File: src/rtl/ofdm_subcarrier_mapper_if.sv
// Stream interface between the bit source, the subcarrier mapper and the IFFT.
//
// Handshake: a sample moves on every rising clock edge where out_valid and
// out_ready are both high. While out_valid is high and out_ready is low, the
// producer holds sample, out_index and out_last stable. The input side has no
// backpressure: in_bit is taken on every edge where in_valid is high.
//
//   in_bit     coded bit, qualified by in_valid
//   in_valid   input qualifier
//   out_ready  IFFT accepts the current sample
//   out_valid  sample/out_index/out_last are valid
//   sample     2-bit real value: 01=+1, 11=-1, 00=null
//   out_index  IFFT bin 0..63
//   out_last   high with bin 63
//
// Modports: slave is the mapper side; master is the side that feeds bits in
// and consumes samples.
interface ofdm_subcarrier_mapper_if;
    logic       in_bit;
    logic       in_valid;
    logic       out_ready;
    logic       out_valid;
    logic [1:0] sample;
    logic [5:0] out_index;
    logic       out_last;

    modport master (
        output in_bit, in_valid, out_ready,
        input  out_valid, sample, out_index, out_last
    );

    modport slave (
        input  in_bit, in_valid, out_ready,
        output out_valid, sample, out_index, out_last
    );
endinterface

File: src/rtl/ofdm_subcarrier_mapper.sv
// OFDM subcarrier mapper: collects 48 coded bits per symbol into one of two
// ping-pong banks, BPSK-maps them onto the 48 data subcarriers, inserts the
// four polarity-modulated pilots, nulls DC and guard bins, and streams 64
// samples per symbol in IFFT bin order.
//
// Ports:
//   clk         rising-edge clock
//   rst_n       asynchronous active-low reset
//   frame_start one-cycle pulse on the first bit of a PPDU
//   bus         stream interface (slave modport)
//   overflow    sticky, set when an input bit is dropped
//   state_dbg   output FSM state (0=IDLE, 1=EMIT)
module ofdm_subcarrier_mapper #(
    parameter logic [6:0] POL_INIT = 7'h7F
) (
    input  logic                            clk,
    input  logic                            rst_n,
    input  logic                            frame_start,
    ofdm_subcarrier_mapper_if.slave         bus,
    output logic                            overflow,
    output logic                            state_dbg
);

    typedef enum logic {
        IDLE = 1'b0,
        EMIT = 1'b1
    } state_t;

    state_t      state;
    logic [47:0] bank_a;
    logic [47:0] bank_b;
    logic [1:0]  full;
    logic        wr_bank;
    logic [5:0]  wr_ptr;
    logic        rd_bank;
    logic [6:0]  lfsr;

    logic        wr_fire;
    logic        wr_last;
    logic        cur_ready;
    logic        nxt_ready;
    logic        transfer;
    logic        release_bank;
    logic        pilot_bit;
    logic [47:0] rd_bits;
    logic [5:0]  next_bin;

    // A bit is stored unless the bank under the write pointer is still full,
    // which only happens when both banks hold unsent symbols.
    assign wr_fire      = bus.in_valid && !full[wr_bank];
    assign wr_last      = wr_fire && (wr_ptr == 6'd47);

    // Look ahead at the bit-47 write so bin 0 appears the cycle after it.
    assign cur_ready    = full[rd_bank]  || (wr_last && (wr_bank == rd_bank));
    assign nxt_ready    = full[~rd_bank] || (wr_last && (wr_bank != rd_bank));

    assign transfer     = bus.out_valid && bus.out_ready;
    assign release_bank = (state == EMIT) && transfer && (bus.out_index == 6'd63);
    assign pilot_bit    = lfsr[6] ^ lfsr[3];
    assign rd_bits      = rd_bank ? bank_b : bank_a;
    assign next_bin     = bus.out_index + 6'd1;
    assign state_dbg    = state;

    // Sample value for one bin. Positive-frequency data bins start at d24;
    // negative-frequency data bins start at d0 (the pointer wraps 47->0).
    function automatic logic [1:0] bin_sample(input logic [5:0] bin,
                                              input logic [47:0] bits,
                                              input logic pol);
        logic [5:0] d;
        logic [1:0] res;
        d   = 6'd0;
        res = 2'b00;
        if (bin == 6'd0 || (bin >= 6'd27 && bin <= 6'd37)) begin
            res = 2'b00;
        end else if (bin == 6'd7 || bin == 6'd43 || bin == 6'd57) begin
            res = pol ? 2'b11 : 2'b01;
        end else if (bin == 6'd21) begin
            res = pol ? 2'b01 : 2'b11;
        end else begin
            if (bin <= 6'd26) begin
                d = bin + 6'd23;
                if (bin > 6'd7)  d = d - 6'd1;
                if (bin > 6'd21) d = d - 6'd1;
            end else begin
                d = bin - 6'd38;
                if (bin > 6'd43) d = d - 6'd1;
                if (bin > 6'd57) d = d - 6'd1;
            end
            res = bits[d] ? 2'b01 : 2'b11;
        end
        return res;
    endfunction

    // Write side: bank fill, full flags and overflow.
    always_ff @(posedge clk or negedge rst_n) begin
        if (!rst_n) begin
            bank_a   <= '0;
            bank_b   <= '0;
            full     <= 2'b00;
            wr_bank  <= 1'b0;
            wr_ptr   <= 6'd0;
            overflow <= 1'b0;
        end else if (frame_start) begin
            full     <= 2'b00;
            wr_bank  <= 1'b0;
            overflow <= 1'b0;
            if (bus.in_valid) begin
                bank_a[0] <= bus.in_bit;
                wr_ptr    <= 6'd1;
            end else begin
                wr_ptr    <= 6'd0;
            end
        end else begin
            if (release_bank) begin
                full[rd_bank] <= 1'b0;
            end
            if (bus.in_valid && full[wr_bank]) begin
                overflow <= 1'b1;
            end
            if (wr_fire) begin
                if (wr_bank) bank_b[wr_ptr] <= bus.in_bit;
                else         bank_a[wr_ptr] <= bus.in_bit;
                if (wr_ptr == 6'd47) begin
                    full[wr_bank] <= 1'b1;
                    wr_bank       <= ~wr_bank;
                    wr_ptr        <= 6'd0;
                end else begin
                    wr_ptr        <= wr_ptr + 6'd1;
                end
            end
        end
    end

    // Output FSM with registered sample/index/last/valid.
    always_ff @(posedge clk or negedge rst_n) begin
        if (!rst_n) begin
            state         <= IDLE;
            rd_bank       <= 1'b0;
            lfsr          <= POL_INIT;
            bus.out_valid <= 1'b0;
            bus.sample    <= 2'b00;
            bus.out_index <= 6'd0;
            bus.out_last  <= 1'b0;
        end else if (frame_start) begin
            state         <= IDLE;
            rd_bank       <= 1'b0;
            lfsr          <= POL_INIT;
            bus.out_valid <= 1'b0;
            bus.sample    <= 2'b00;
            bus.out_index <= 6'd0;
            bus.out_last  <= 1'b0;
        end else begin
            case (state)
                IDLE: begin
                    if (cur_ready) begin
                        state         <= EMIT;
                        bus.out_valid <= 1'b1;
                        bus.sample    <= 2'b00;
                        bus.out_index <= 6'd0;
                        bus.out_last  <= 1'b0;
                    end
                end
                EMIT: begin
                    if (transfer) begin
                        if (bus.out_index == 6'd63) begin
                            lfsr          <= {lfsr[5:0], pilot_bit};
                            rd_bank       <= ~rd_bank;
                            bus.sample    <= 2'b00;
                            bus.out_index <= 6'd0;
                            bus.out_last  <= 1'b0;
                            if (nxt_ready) begin
                                bus.out_valid <= 1'b1;
                            end else begin
                                bus.out_valid <= 1'b0;
                                state         <= IDLE;
                            end
                        end else begin
                            bus.out_index <= next_bin;
                            bus.sample    <= bin_sample(next_bin, rd_bits, pilot_bit);
                            bus.out_last  <= (next_bin == 6'd63);
                        end
                    end
                end
                default: state <= IDLE;
            endcase
        end
    end

endmodule

File: src/flat_wrapper.sv
// flat-port wrapper written by rule: the top's interface ports become plain ports
module ofdm_subcarrier_mapper_flat 
#(
    parameter logic [6:0] POL_INIT = 7'h7F
)
  (clk, rst_n, frame_start, overflow, state_dbg, bus_in_bit, bus_in_valid, bus_out_ready, bus_out_valid, bus_sample, bus_out_index, bus_out_last);
  ofdm_subcarrier_mapper_if bus_i ();
  input  logic clk;
  input  logic rst_n;
  input  logic frame_start;
  output logic overflow;
  output logic state_dbg;
  input wire logic [$bits(bus_i.in_bit)-1:0] bus_in_bit;
  input wire logic [$bits(bus_i.in_valid)-1:0] bus_in_valid;
  input wire logic [$bits(bus_i.out_ready)-1:0] bus_out_ready;
  output wire logic [$bits(bus_i.out_valid)-1:0] bus_out_valid;
  output wire logic [$bits(bus_i.sample)-1:0] bus_sample;
  output wire logic [$bits(bus_i.out_index)-1:0] bus_out_index;
  output wire logic [$bits(bus_i.out_last)-1:0] bus_out_last;
  assign bus_i.in_bit = bus_in_bit;
  assign bus_i.in_valid = bus_in_valid;
  assign bus_i.out_ready = bus_out_ready;
  assign bus_out_valid = bus_i.out_valid;
  assign bus_sample = bus_i.sample;
  assign bus_out_index = bus_i.out_index;
  assign bus_out_last = bus_i.out_last;
  ofdm_subcarrier_mapper #(.POL_INIT(POL_INIT)) u_core (.clk(clk), .rst_n(rst_n), .frame_start(frame_start), .bus(bus_i), .overflow(overflow), .state_dbg(state_dbg));
endmodule
File: config.mk
export PLATFORM = ihp-sg13g2
export DESIGN_NAME = ofdm_subcarrier_mapper_flat
export DESIGN_NICKNAME = d
export VERILOG_FILES = /design/src/rtl/ofdm_subcarrier_mapper_if.sv /design/src/rtl/ofdm_subcarrier_mapper.sv /design/src/flat_wrapper.sv
export SDC_FILE = /design/constraint.sdc
export NUM_CORES = 1
export LEC_CHECK = 0
export BUFFER_PORTS_ARGS = -buffer_cell sg13g2_buf_2
export CORE_MARGIN = 22
export CORE_UTILIZATION = 50
export CTS_CLUSTER_DIAMETER = 100
export DETAILED_ROUTE_END_ITERATION = 12
export GPL_ROUTABILITY_DRIVEN = 0
export GPL_TIMING_DRIVEN = 0
export PLACE_DENSITY = 0.69
export SYNTH_ARGS = -nofsm -noshare
export SYNTH_HDL_FRONTEND = slang
export SYNTH_SLANG_ARGS = --single-unit
File: constraint.sdc
create_clock -name clk -period 1.84 [get_ports clk]
set_clock_uncertainty 0.15 [all_clocks]
set_input_delay 0.092 -clock clk [delete_from_list [all_inputs] [get_ports clk]]
set_output_delay 0.092 -clock clk [all_outputs]
set_load 0.005 [all_outputs]
==> flow_summary.yaml, run 1 <==
status:
  status: "complete, but fails checks"
  violations: "max-fanout violations, negative setup slack"
floorplanning:
  dieArea_sq_mm: 0.0449
  ioPinCount: 18
  die_y_um: 212
  taps: 0
  die_x_um: 212
  core_area_sq_mm: 0.0279
  start_util_pct: 50.5
  rows: 44
global_routing:
  grt_start_max_net_pins: 17
  grt_usage_pct: 9.64
  antenna_found_initial: 0
  grt_pass1_vias: 6811
  overflow: 0
  grt_pass1_wl_um: 49000
min_path:
  min-delay-start: "u_core.bus.sample[0]$_DFFE_PN0P_"
  whs_endpoint: "u_core.bus.sample[0]$_DFFE_PN0P_"
  hold_path_depth: 2
  hp-class: "reg2reg"
timing:
  hold_viol_final: 0
  rsz0062_at_grt: "yes"
  finalCriticalPeriod_ps: 2180
  drv_fanout: 1
  worstMarginPinSlew_ps: 392
  finalCritPeriodShare_pct: 119
  slew_headroom_pct: 84.4
  timing.setup.tns_ps: -341
  fmax_ghz: 0.458
  setup_viol: 1
  setup_slack_ps: -341
  hold_ws_ps: 134
  drv_slew: 0
critical_path:
  r2r_slack_ps: -340
  slowest_stage: "a221oi_1"
  reg2reg_depth: 15
  worstPathCellList: "buf_8, buf_16, buf_16, nand2_2, o21ai_1, a221oi_1, buf_4, buf_16, buf_1, mux2_1, nor4_1, o21ai_1, a221oi_1, or4_1, a221oi_1"
  crit_fanout: 8
  crit_type: "reg2reg"
  slowest_delay_ps: 250
  r2r_start: "u_core.bus.out_index[2]$_DFFE_PN0P_"
  start_kind: "flip-flop"
  cp_data_required_time_ps: 1930
  cp-end-kind: "flip-flop"
  cp.arrival_ps: 2270
  timing.rr.end: "u_core.bus.sample[1]$_DFFE_PN0P_"
clocking:
  clock_path_buffers: 3
  cts_buffers: 49
  path_clk_slew_ps: 20
  clock_sinks: 125
  htree_levels: 5
  cts-root-buf: "buf_8"
  tritoncts: "done"
  clock_latency_ps: 370
yosys:
  synthTopCellsByCount: "125 x dfrbpq_1, 116 x nand2_1, 112 x mux2_1, 82 x nor2_1, 43 x o21ai_1"
  synthMostInstantiatedCell: "dfrbpq_1"
  ys_seq_area_share_pct: 43.5
  syn_area_per_cell_sq_um: 17.1
  synthCells: 823
  synth_warnings: 1
  synth.distinct_cells: 38
  synthFlopType: "dfrbpq_1"
  syn_area_sq_mm: 0.0141
  synth_top_area_cell: "dfrbpq_1"
  netlist.area_leader.share_pct: 43.5
  synth_fp_nets: 829
  synth_area_leaders: "dfrbpq_1 44%, mux2_1 14%, nand2_1 6.0%"
  ys_seq_elements: 125
layout:
  n_fill_cell: 1363
  final_layout_size_suffix_gt1_share_pct: 18.3
  nNetsFinal: 1027
  syn2layout_area_growth_pct: 24.4
  fin_area_sq_mm: 0.0175
  antenna_cells: 0
detailed_routing:
  first_pass_iters: 5
  routedWlPerCell_um: 32.2
  drt_iter0_drc: 453
  viasPerCell: 6.89
  wl_um: 32900
  drc: 0
  vias: 7037
  ant_nets: 0
placed_design:
  dpl-instance-area_sq_mm: 0.0147
  dpl.hpwl_um: 23300
  io_buffers: 14
  pre_cts_slack_ps: -1190
pwr:
  irDropWorstVdd_mv: 12.2
  cellPowerDensity_mw_per_mm2: 439
  power_mw: 7.69
  power_leakage_nw: 789
flow_run:
  cap_viol_max_count: 0
## critical path: cells and delay by family (launching register included)
| kind | cells | cell delay [ps] |
|---|---|---|
| buf+inv | 6 | 550 |
| flops | 1 | 180 |
| simple gates | 3 | 350 |
| mux | 1 | 150 |
| compound gates | 5 | 660 |
## power breakdown
part           total (mW)  internal, mW  switching [mW]
sequential           3.75          3.74          0.0159
clock                3.64          2.58            1.06
combinational       0.302         0.118           0.184
total                7.69          6.43            1.26
## layer usage
layer | vias up | track usage, % | wire (um) | share of wire, %
Metal3 | 318 | 14.9 | 14000 | 43
Metal1 | 3358 | - | - | -
Metal2 | 3353 | 24.5 | 17000 | 52
Metal5 | - | 0 | 56 | 0.17
Metal4 | 8 | 0.159 | 1740 | 5.3
## placed cells by master (no fill, tap or decap), types with 6 or more instances in the layout
master	Yosys	routed
inv_1	32	35
nor2_2	2	8
nand2_1	116	112
nand3_1	26	26
xnor2_1	6	6
nor3_1	17	16
o21ai_1	43	43
a22oi_1	17	17
buf_16	1	22
nand4_1	6	6
mux4_1	19	19
a21o_1	9	8
dfrbpq_1	125	113
a21oi_1	18	15
buf_4	12	16
nor2b_1	24	24
buf_2	16	32
nand2b_1	6	6
a221oi_1	9	9
and2_1	22	21
mux2_1	112	112
dlygate4sd3_1	0	6
dfrbpq_2	0	12
buf_8	12	69
or4_1	6	6
nor2_1	82	76
a21oi_2	4	7
or2_1	9	9
nor4_1	14	9
buf_1	37	129
## worst max-delay path by stage
stage / start / endpoint / slack (ps)
2_1_floorplan: u_core.bus.out_index[2]$_DFFE_PN0P_ / u_core.bus.sample[1]$_DFFE_PN0P_ / 30
3_3_place_gp: u_core.rd_bank$_DFFE_PN0P_ / u_core.bus.sample[1]$_DFFE_PN0P_ / -320
3_5_place_dp: u_core.rd_bank$_DFFE_PN0P_ / u_core.bus.sample[1]$_DFFE_PN0P_ / -1190
4_1_cts: u_core.bus.out_index[3]$_DFFE_PN0P_ / u_core.bus.sample[1]$_DFFE_PN0P_ / -240
5_1_grt: u_core.bus.out_index[2]$_DFFE_PN0P_ / u_core.bus.sample[1]$_DFFE_PN0P_ / -390
6_report: u_core.bus.out_index[2]$_DFFE_PN0P_ / u_core.bus.sample[1]$_DFFE_PN0P_ / -340
## repair_timing
item                       CTS  global route
hold endpoints to repair    32             0
resized for setup           94            49
hold buffers                 6             0
setup buffers               26            35
pin swaps                   19            30
setup endpoints to repair   20            29
## stage by stage
stage	utilization, %	instances
3_3_place_gp	51.0	837
3_5_place_dp	52.8	908
6_report	62.9	1022
2_1_floorplan	-	823
4_1_cts	61.1	991
5_1_grt	62.9	1022
## flip-flops by register name, summed over array words and instances (netlist names), 2 cells and up
name,flops
u_core.bus.out_index,6
u_core.full,2
u_core.bus.sample,2
u_core.bank_b,48
u_core.lfsr,7
u_core.wr_ptr,6
u_core.bank_a,48
## cell families (layout without fill, tap and decap cells)
| logic type | count (synthesis) | after routing | synth area share [%] |
|---|---|---|---|
| AND/OR/NAND/NOR | 344 | 344 | 20.6 |
| buffers and inverters | 114 | 313 | 7.98 |
| XOR/XNOR | 9 | 9 | 0.928 |
| multiplexers | 131 | 131 | 19.6 |
| AO/OA/AOI/OAI | 100 | 100 | 7.39 |
| flip-flops | 125 | 125 | 43.5 |
## layout make-up
type	count	area, sq um	share of cell area, %
buffer	74	1020	5.80
clock buffer	49	1500	8.59
sequential	125	6150	35.1
timing repair buffer	151	1660	9.49
multi-input combinational	584	6950	39.7
clock inverter	3	16.3	0.0932
inverter	36	221	1.26
(Power assumes the default switching activity.)
==> run 2: changes to the inputs <==
SETUP_SLACK_MARGIN = 0.3   (was unset)
==> run 2 against run 1 <==
Global-route usage is 0.18 points higher. Critical path type unchanged. Via count is 0.41% higher. Largest cell class unchanged. Clock-buffer cell count increased by 1. Hold slack lost 85 ps. Sequential cell count is the same. The flow still finishes with violations (max-fanout violations, negative setup slack).
==> flow_summary.yaml, run 2 (synthesized netlist as in run 1, its figures left out) <==
status:
  status: "complete, but fails checks"
  violations: "max-fanout violations, negative setup slack"
detailed_routing:
  wl_um: 33500
  routedWlPerCell_um: 32.1
  first_pass_iters: 4
  viasPerCell: 6.78
  drt_iter0_drc: 467
  vias: 7066
  ant_nets: 0
  drc: 0
clocking:
  htree_levels: 5
  path_clk_slew_ps: 30
  tritoncts: "done"
  clock_latency_ps: 370
  cts_buffers: 49
  clock_path_buffers: 3
  clock_sinks: 125
  cts-root-buf: "buf_8"
timing:
  hold_viol_final: 0
  rsz0062_at_grt: "yes"
  setup_slack_ps: -276
  hold_ws_ps: 49.1
  setup_viol: 6
  fmax_ghz: 0.473
  drv_slew: 0
  drv_fanout: 1
  worstMarginPinSlew_ps: 260
  slew_headroom_pct: 89.6
  finalCritPeriodShare_pct: 115
  finalCriticalPeriod_ps: 2120
layout:
  top_regs: "u_core.bank_a: 48 flops, u_core.bank_b: 48 flops, u_core.lfsr: 7 flops"
  n_fill_cell: 1287
  layout_common_cells: "117 x dfrbpq_1, 116 x buf_1, 111 x mux2_1"
  final_layout_size_suffix_gt1_share_pct: 23.0
  multi_input_area_sq_mm: 0.00702
  seq_area_sq_mm: 0.00614
  syn2layout_area_growth_pct: 28.8
  nNetsFinal: 1046
  antenna_cells: 0
  fin_cells: 1042
  mostFrequentLayoutCell: "dfrbpq_1"
min_path:
  hp-class: "in2reg"
critical_path:
  crit_fanout: 8
  start_kind: "flip-flop"
  cp_data_required_time_ps: 1920
  cp.arrival_ps: 2190
  cp_common_cell: "buf_16"
  cp-end-kind: "flip-flop"
  crit_type: "reg2reg"
  slowest_delay_ps: 210
  slowest_stage: "or4_1"
  worstPathCellList: "buf_8, buf_16, buf_16, buf_16, inv_8, buf_16, a221oi_1, buf_4, buf_1, a21o_1, buf_8, nor4_1, a22oi_1, a21oi_1, or4_1, a221oi_1"
placed_design:
  dp.cells: 908
  dpl.hpwl_um: 23300
  io_buffers: 14
floorplanning:
  taps: 0
  rows: 44
  ioPinCount: 18
  die_y_um: 212
  core_area_sq_mm: 0.0279
  start_util_pct: 50.5
  dieArea_sq_mm: 0.0449
  die_x_um: 212
pwr:
  cellPowerDensity_mw_per_mm2: 427
  irDropWorstVdd_mv: 6.19
  power_mw: 7.75
  power_leakage_nw: 777
global_routing:
  grt_usage_pct: 9.82
  grt_pass1_vias: 6886
  grt_pass1_wl_um: 49800
  antenna_found_initial: 0
  overflow: 0
  grt_start_max_net_pins: 17
flow_run:
  cap_viol_max_count: 0
## run 2: cell types whose count changed in the layout (fill, tap and decap cells not counted), moves of 5 or more
cell,previous run,this run
buf_1,129,116
nor2_1,76,70
nand2_2,4,9
buf_16,22,28
nor2_2,8,14
nand2_1,112,107
buf_4,16,27
buf_2,32,44
nor2b_1,24,18
nor2b_2,0,6
## run 2: repair_timing
action / CTS / global route
endpoints found under the hold margin: 35 / 0
pin swaps: 25 / 34
resized for setup: 142 / 69
setup buffers: 46 / 29
endpoints found under the setup margin: 101 / 105
hold buffers: 6 / 0
## run 2: final cells by class
type                       instances  area share, %
clock inverter                     3         0.0901
buffer                            78           6.65
timing repair buffer             166           11.1
clock buffer                      50           8.34
multi-input combinational        584           38.7
inverter                          36           1.25
sequential                       125           33.9
## run 2: critical path: cells and delay by family, from the launching register on
family	cells	cell delay, ps
flops	1	190
buf+inv	9	720
compound gates	5	660
simple gates	2	260
## run 2: worst paths after layout
| check | start | endpoint | slack [ps] | cells after the start |
|---|---|---|---|---|
| worst max-delay path | u_core.bus.out_index[3]$_DFFE_PN0P_ | u_core.bus.sample[1]$_DFFE_PN0P_ | -280 | 16 |
| worst min-delay path | frame_start | u_core.bus.out_valid$_DFFE_PN0P_ | 50 | 3 |
| worst max register to register | u_core.bus.out_index[3]$_DFFE_PN0P_ | u_core.bus.sample[1]$_DFFE_PN0P_ | -280 | 16 |
| worst min register to register | u_core.bus.sample[0]$_DFFE_PN0P_ | u_core.bus.sample[0]$_DFFE_PN0P_ | 130 | 2 |
| max in group asynchronous | rst_n | u_core.bank_a[35]$_DFFE_PN0P_ | 370 | 6 |
| min in group asynchronous | rst_n | u_core.bank_b[42]$_DFFE_PN0P_ | 310 | 3 |
## run 2: power breakdown
part	total, mW	internal [mW]	switching, mW
clock network	3.66	2.58	1.07
registers	3.75	3.74	0.0159
logic	0.338	0.148	0.190
total	7.75	6.47	1.28
## run 2: through the flow
stage / setup TNS, ps / setup slack [ps] / utilization (%) / cell area (sq um)
after floorplan: 0 / 87.9 / - / 14100
after global placement: -24620 / -221 / 51.0 / 14200
after detailed placement: -6450 / -1130 / 52.9 / 14700
after CTS: -237 / -237 / 63.0 / 17500
after global routing: -1360 / -370 / 65.1 / 18100
final: -448 / -276 / 65.1 / 18100
## run 2: per-layer routing
layer,share of wire [%],wire length [um],up-vias,global-route usage (%)
Metal4,7.9,2640,8,0.755
Metal5,0.22,72,-,0
Metal1,-,-,3389,-
Metal3,42,14200,323,14.9
Metal2,49,16600,3346,24.8
==> run 3: changes to the inputs <==
RECOVER_POWER = 100   (was unset)
==> run 3 against run 2 <==
The flow still finishes with violations (max-fanout violations, negative setup slack). Sequential share of layout area hardly changed. Die area stayed put. Global-route usage stayed put. Maximum frequency is 0.66% higher. Critical path depth stayed put. Non-clock buffer count stayed put. Critical path type unchanged. Largest cell class unchanged.
==> flow_summary.yaml, run 3 (synthesized netlist as in run 1, its figures left out) <==
placed_design:
  dpl-instance-area_sq_mm: 0.0147
  dpl.hpwl_um: 23300
  pre_cts_slack_ps: -1130
  io_buffers: 14
detailed_routing:
  vias: 7074
  wl_um: 33500
  drc: 0
  ant_nets: 0
  first_pass_iters: 4
  drt_iter0_drc: 523
  viasPerCell: 6.79
  routedWlPerCell_um: 32.1
floorplanning:
  ioPinCount: 18
  die_x_um: 212
  start_util_pct: 50.5
  rows: 44
  die_y_um: 212
  taps: 0
  dieArea_sq_mm: 0.0449
  core_area_sq_mm: 0.0279
global_routing:
  antenna_found_initial: 0
  overflow: 0
  grt_util_metal3_pct: 14.9
  grt_pass1_vias: 6886
  grt_usage_pct: 9.82
  grt_use_metal4_pct: 0.755
  use_metal2_pct: 24.8
  top_usage_layer: "Metal2"
  grt_start_max_net_pins: 17
  grt_pass1_wl_um: 49800
pwr:
  intPower_mw: 6.47
  p_comb_share_pct: 4.4
  seq_power_share_pct: 48.4
  irDropWorstVdd_mv: 6.19
  swShare_pct: 16.5
  power.switching_mw: 1.28
  clockPowerShare_pct: 47.2
  cellPowerDensity_mw_per_mm2: 428
  power_leakage_nw: 776
critical_path:
  crit_type: "reg2reg"
  slowest_stage: "or4_1"
  critical_path_buf_inv_count: 9
  worstPathCellList: "buf_8, buf_16, buf_16, buf_16, inv_8, buf_16, a221oi_1, buf_4, buf_1, a21o_1, buf_8, nor4_1, a22oi_1, a21oi_1, or4_1, a221oi_1"
  cp_common_cell: "buf_16"
  cp.arrival_ps: 2180
  cp_top_family: "buffers and inverters"
  start_kind: "flip-flop"
  crit_fanout: 8
  slowest_delay_ps: 210
  cp_data_required_time_ps: 1920
  cp-end-kind: "flip-flop"
timing:
  slew_headroom_pct: 89.3
  rsz0062_at_grt: "yes"
  finalCritPeriodShare_pct: 114
  drv_slew: 0
  hold_viol_final: 0
  drv_fanout: 1
  fmax_ghz: 0.476
  finalCriticalPeriod_ps: 2100
  setup_slack_ps: -262
  worstMarginPinSlew_ps: 269
  hold_ws_ps: 48.8
  setup_viol: 7
clocking:
  clock_sinks: 125
  cts-root-buf: "buf_8"
  htree_levels: 5
  tritoncts: "done"
  path_clk_slew_ps: 30
  cts_buffers: 49
  clock_latency_ps: 370
  clock_path_buffers: 3
layout:
  syn2layout_area_growth_pct: 28.7
  mostFrequentLayoutCell: "buf_1"
  n_fill_cell: 1292
  top_regs: "u_core.bank_a: 48 flops, u_core.bank_b: 48 flops, u_core.lfsr: 7 flops"
  finish.utilization_pct: 65.0
  nNetsFinal: 1046
  layout_common_cells: "125 x buf_1, 117 x dfrbpq_1, 111 x mux2_1"
  antenna_cells: 0
  fin_area_sq_mm: 0.0181
  final_layout_size_suffix_gt1_share_pct: 22.2
status:
  violations: "max-fanout violations, negative setup slack"
  status: "complete, but fails checks"
min_path:
  hp-class: "in2reg"
flow_run:
  cap_viol_max_count: 0
## run 3: cell count changes in the layout (fill, tap and decap cells not counted)
cell / before / now
buf_2: 44 / 35
buf_1: 116 / 125
## run 3: per-layer routing
metal,share of wire (%),wire (um)
Metal5,0.18,59
Metal4,7.7,2580
Metal3,43,14300
Metal2,50,16600
## run 3: layout make-up
cell class | count | area, sq um | area share [%]
multi-input cells | 584 | 7020 | 38.8
flip-flops and latches | 125 | 6140 | 33.9
repair buffers | 166 | 1990 | 11.0
clock buffers | 50 | 1510 | 8.35
plain buffers | 78 | 1200 | 6.65
inverters | 36 | 227 | 1.25
clock inverters | 3 | 16.3 | 0.0902
## run 3: repair_timing
action                                 in CTS  in global routing
setup buffers                              46                 29
hold buffers                                6                  0
pin swaps                                  25                 34
setup endpoints to repair                 101                105
gates resized for setup                   142                 69
endpoints found under the hold margin      35                  0
## run 3: worst register-to-register path: stages, from the launching register on
cell and delay (ps):
dfrbpq_2 190, buf_8 80, buf_16 70, buf_16 60
buf_16 70, inv_8 30, buf_16 70, a221oi_1 190
buf_4 160, buf_1 90, a21o_1 130, buf_8 100
nor4_1 50, a22oi_1 110, a21oi_1 90, or4_1 210
a221oi_1 140
## run 3: stage by stage
step           total power [mW]  std cells  TNS (ps)
2_1_floorplan              3.91        823         0
3_3_place_gp               4.01        837    -24620
3_5_place_dp               4.04        908     -6450
4_1_cts                    7.71       1013      -237
5_1_grt                    7.92       1042     -1360
6_report                   7.75       1042      -456
## run 3: final timing paths
| path | startpoint | slack, ps | cells past startpoint | end |
|---|---|---|---|---|
| setup / recovery | u_core.bus.out_index[3]$_DFFE_PN0P_ | -260 | 16 | u_core.bus.sample[1]$_DFFE_PN0P_ |
| hold / removal | frame_start | 50 | 4 | u_core.wr_ptr[0]$_DFFE_PN0P_ |
| setup reg to reg | u_core.bus.out_index[3]$_DFFE_PN0P_ | -260 | 16 | u_core.bus.sample[1]$_DFFE_PN0P_ |
| hold reg to reg | u_core.bus.sample[0]$_DFFE_PN0P_ | 130 | 2 | u_core.bus.sample[0]$_DFFE_PN0P_ |
| max in group asynchronous | rst_n | 330 | 6 | u_core.bank_b[40]$_DFFE_PN0P_ |
| min in group asynchronous | rst_n | 350 | 3 | u_core.bank_a[45]$_DFFE_PN0P_ |
## run 3: power groups by stage
stage          registers [mW]  logic, mW  clock network [mW]
2_1_floorplan            3.78      0.133                   0
3_3_place_gp             3.79      0.226                   0
3_5_place_dp             3.78      0.263                   0
4_1_cts                  3.75      0.309                3.65
5_1_grt                  3.75      0.361                3.80
6_report                 3.75      0.338                3.66
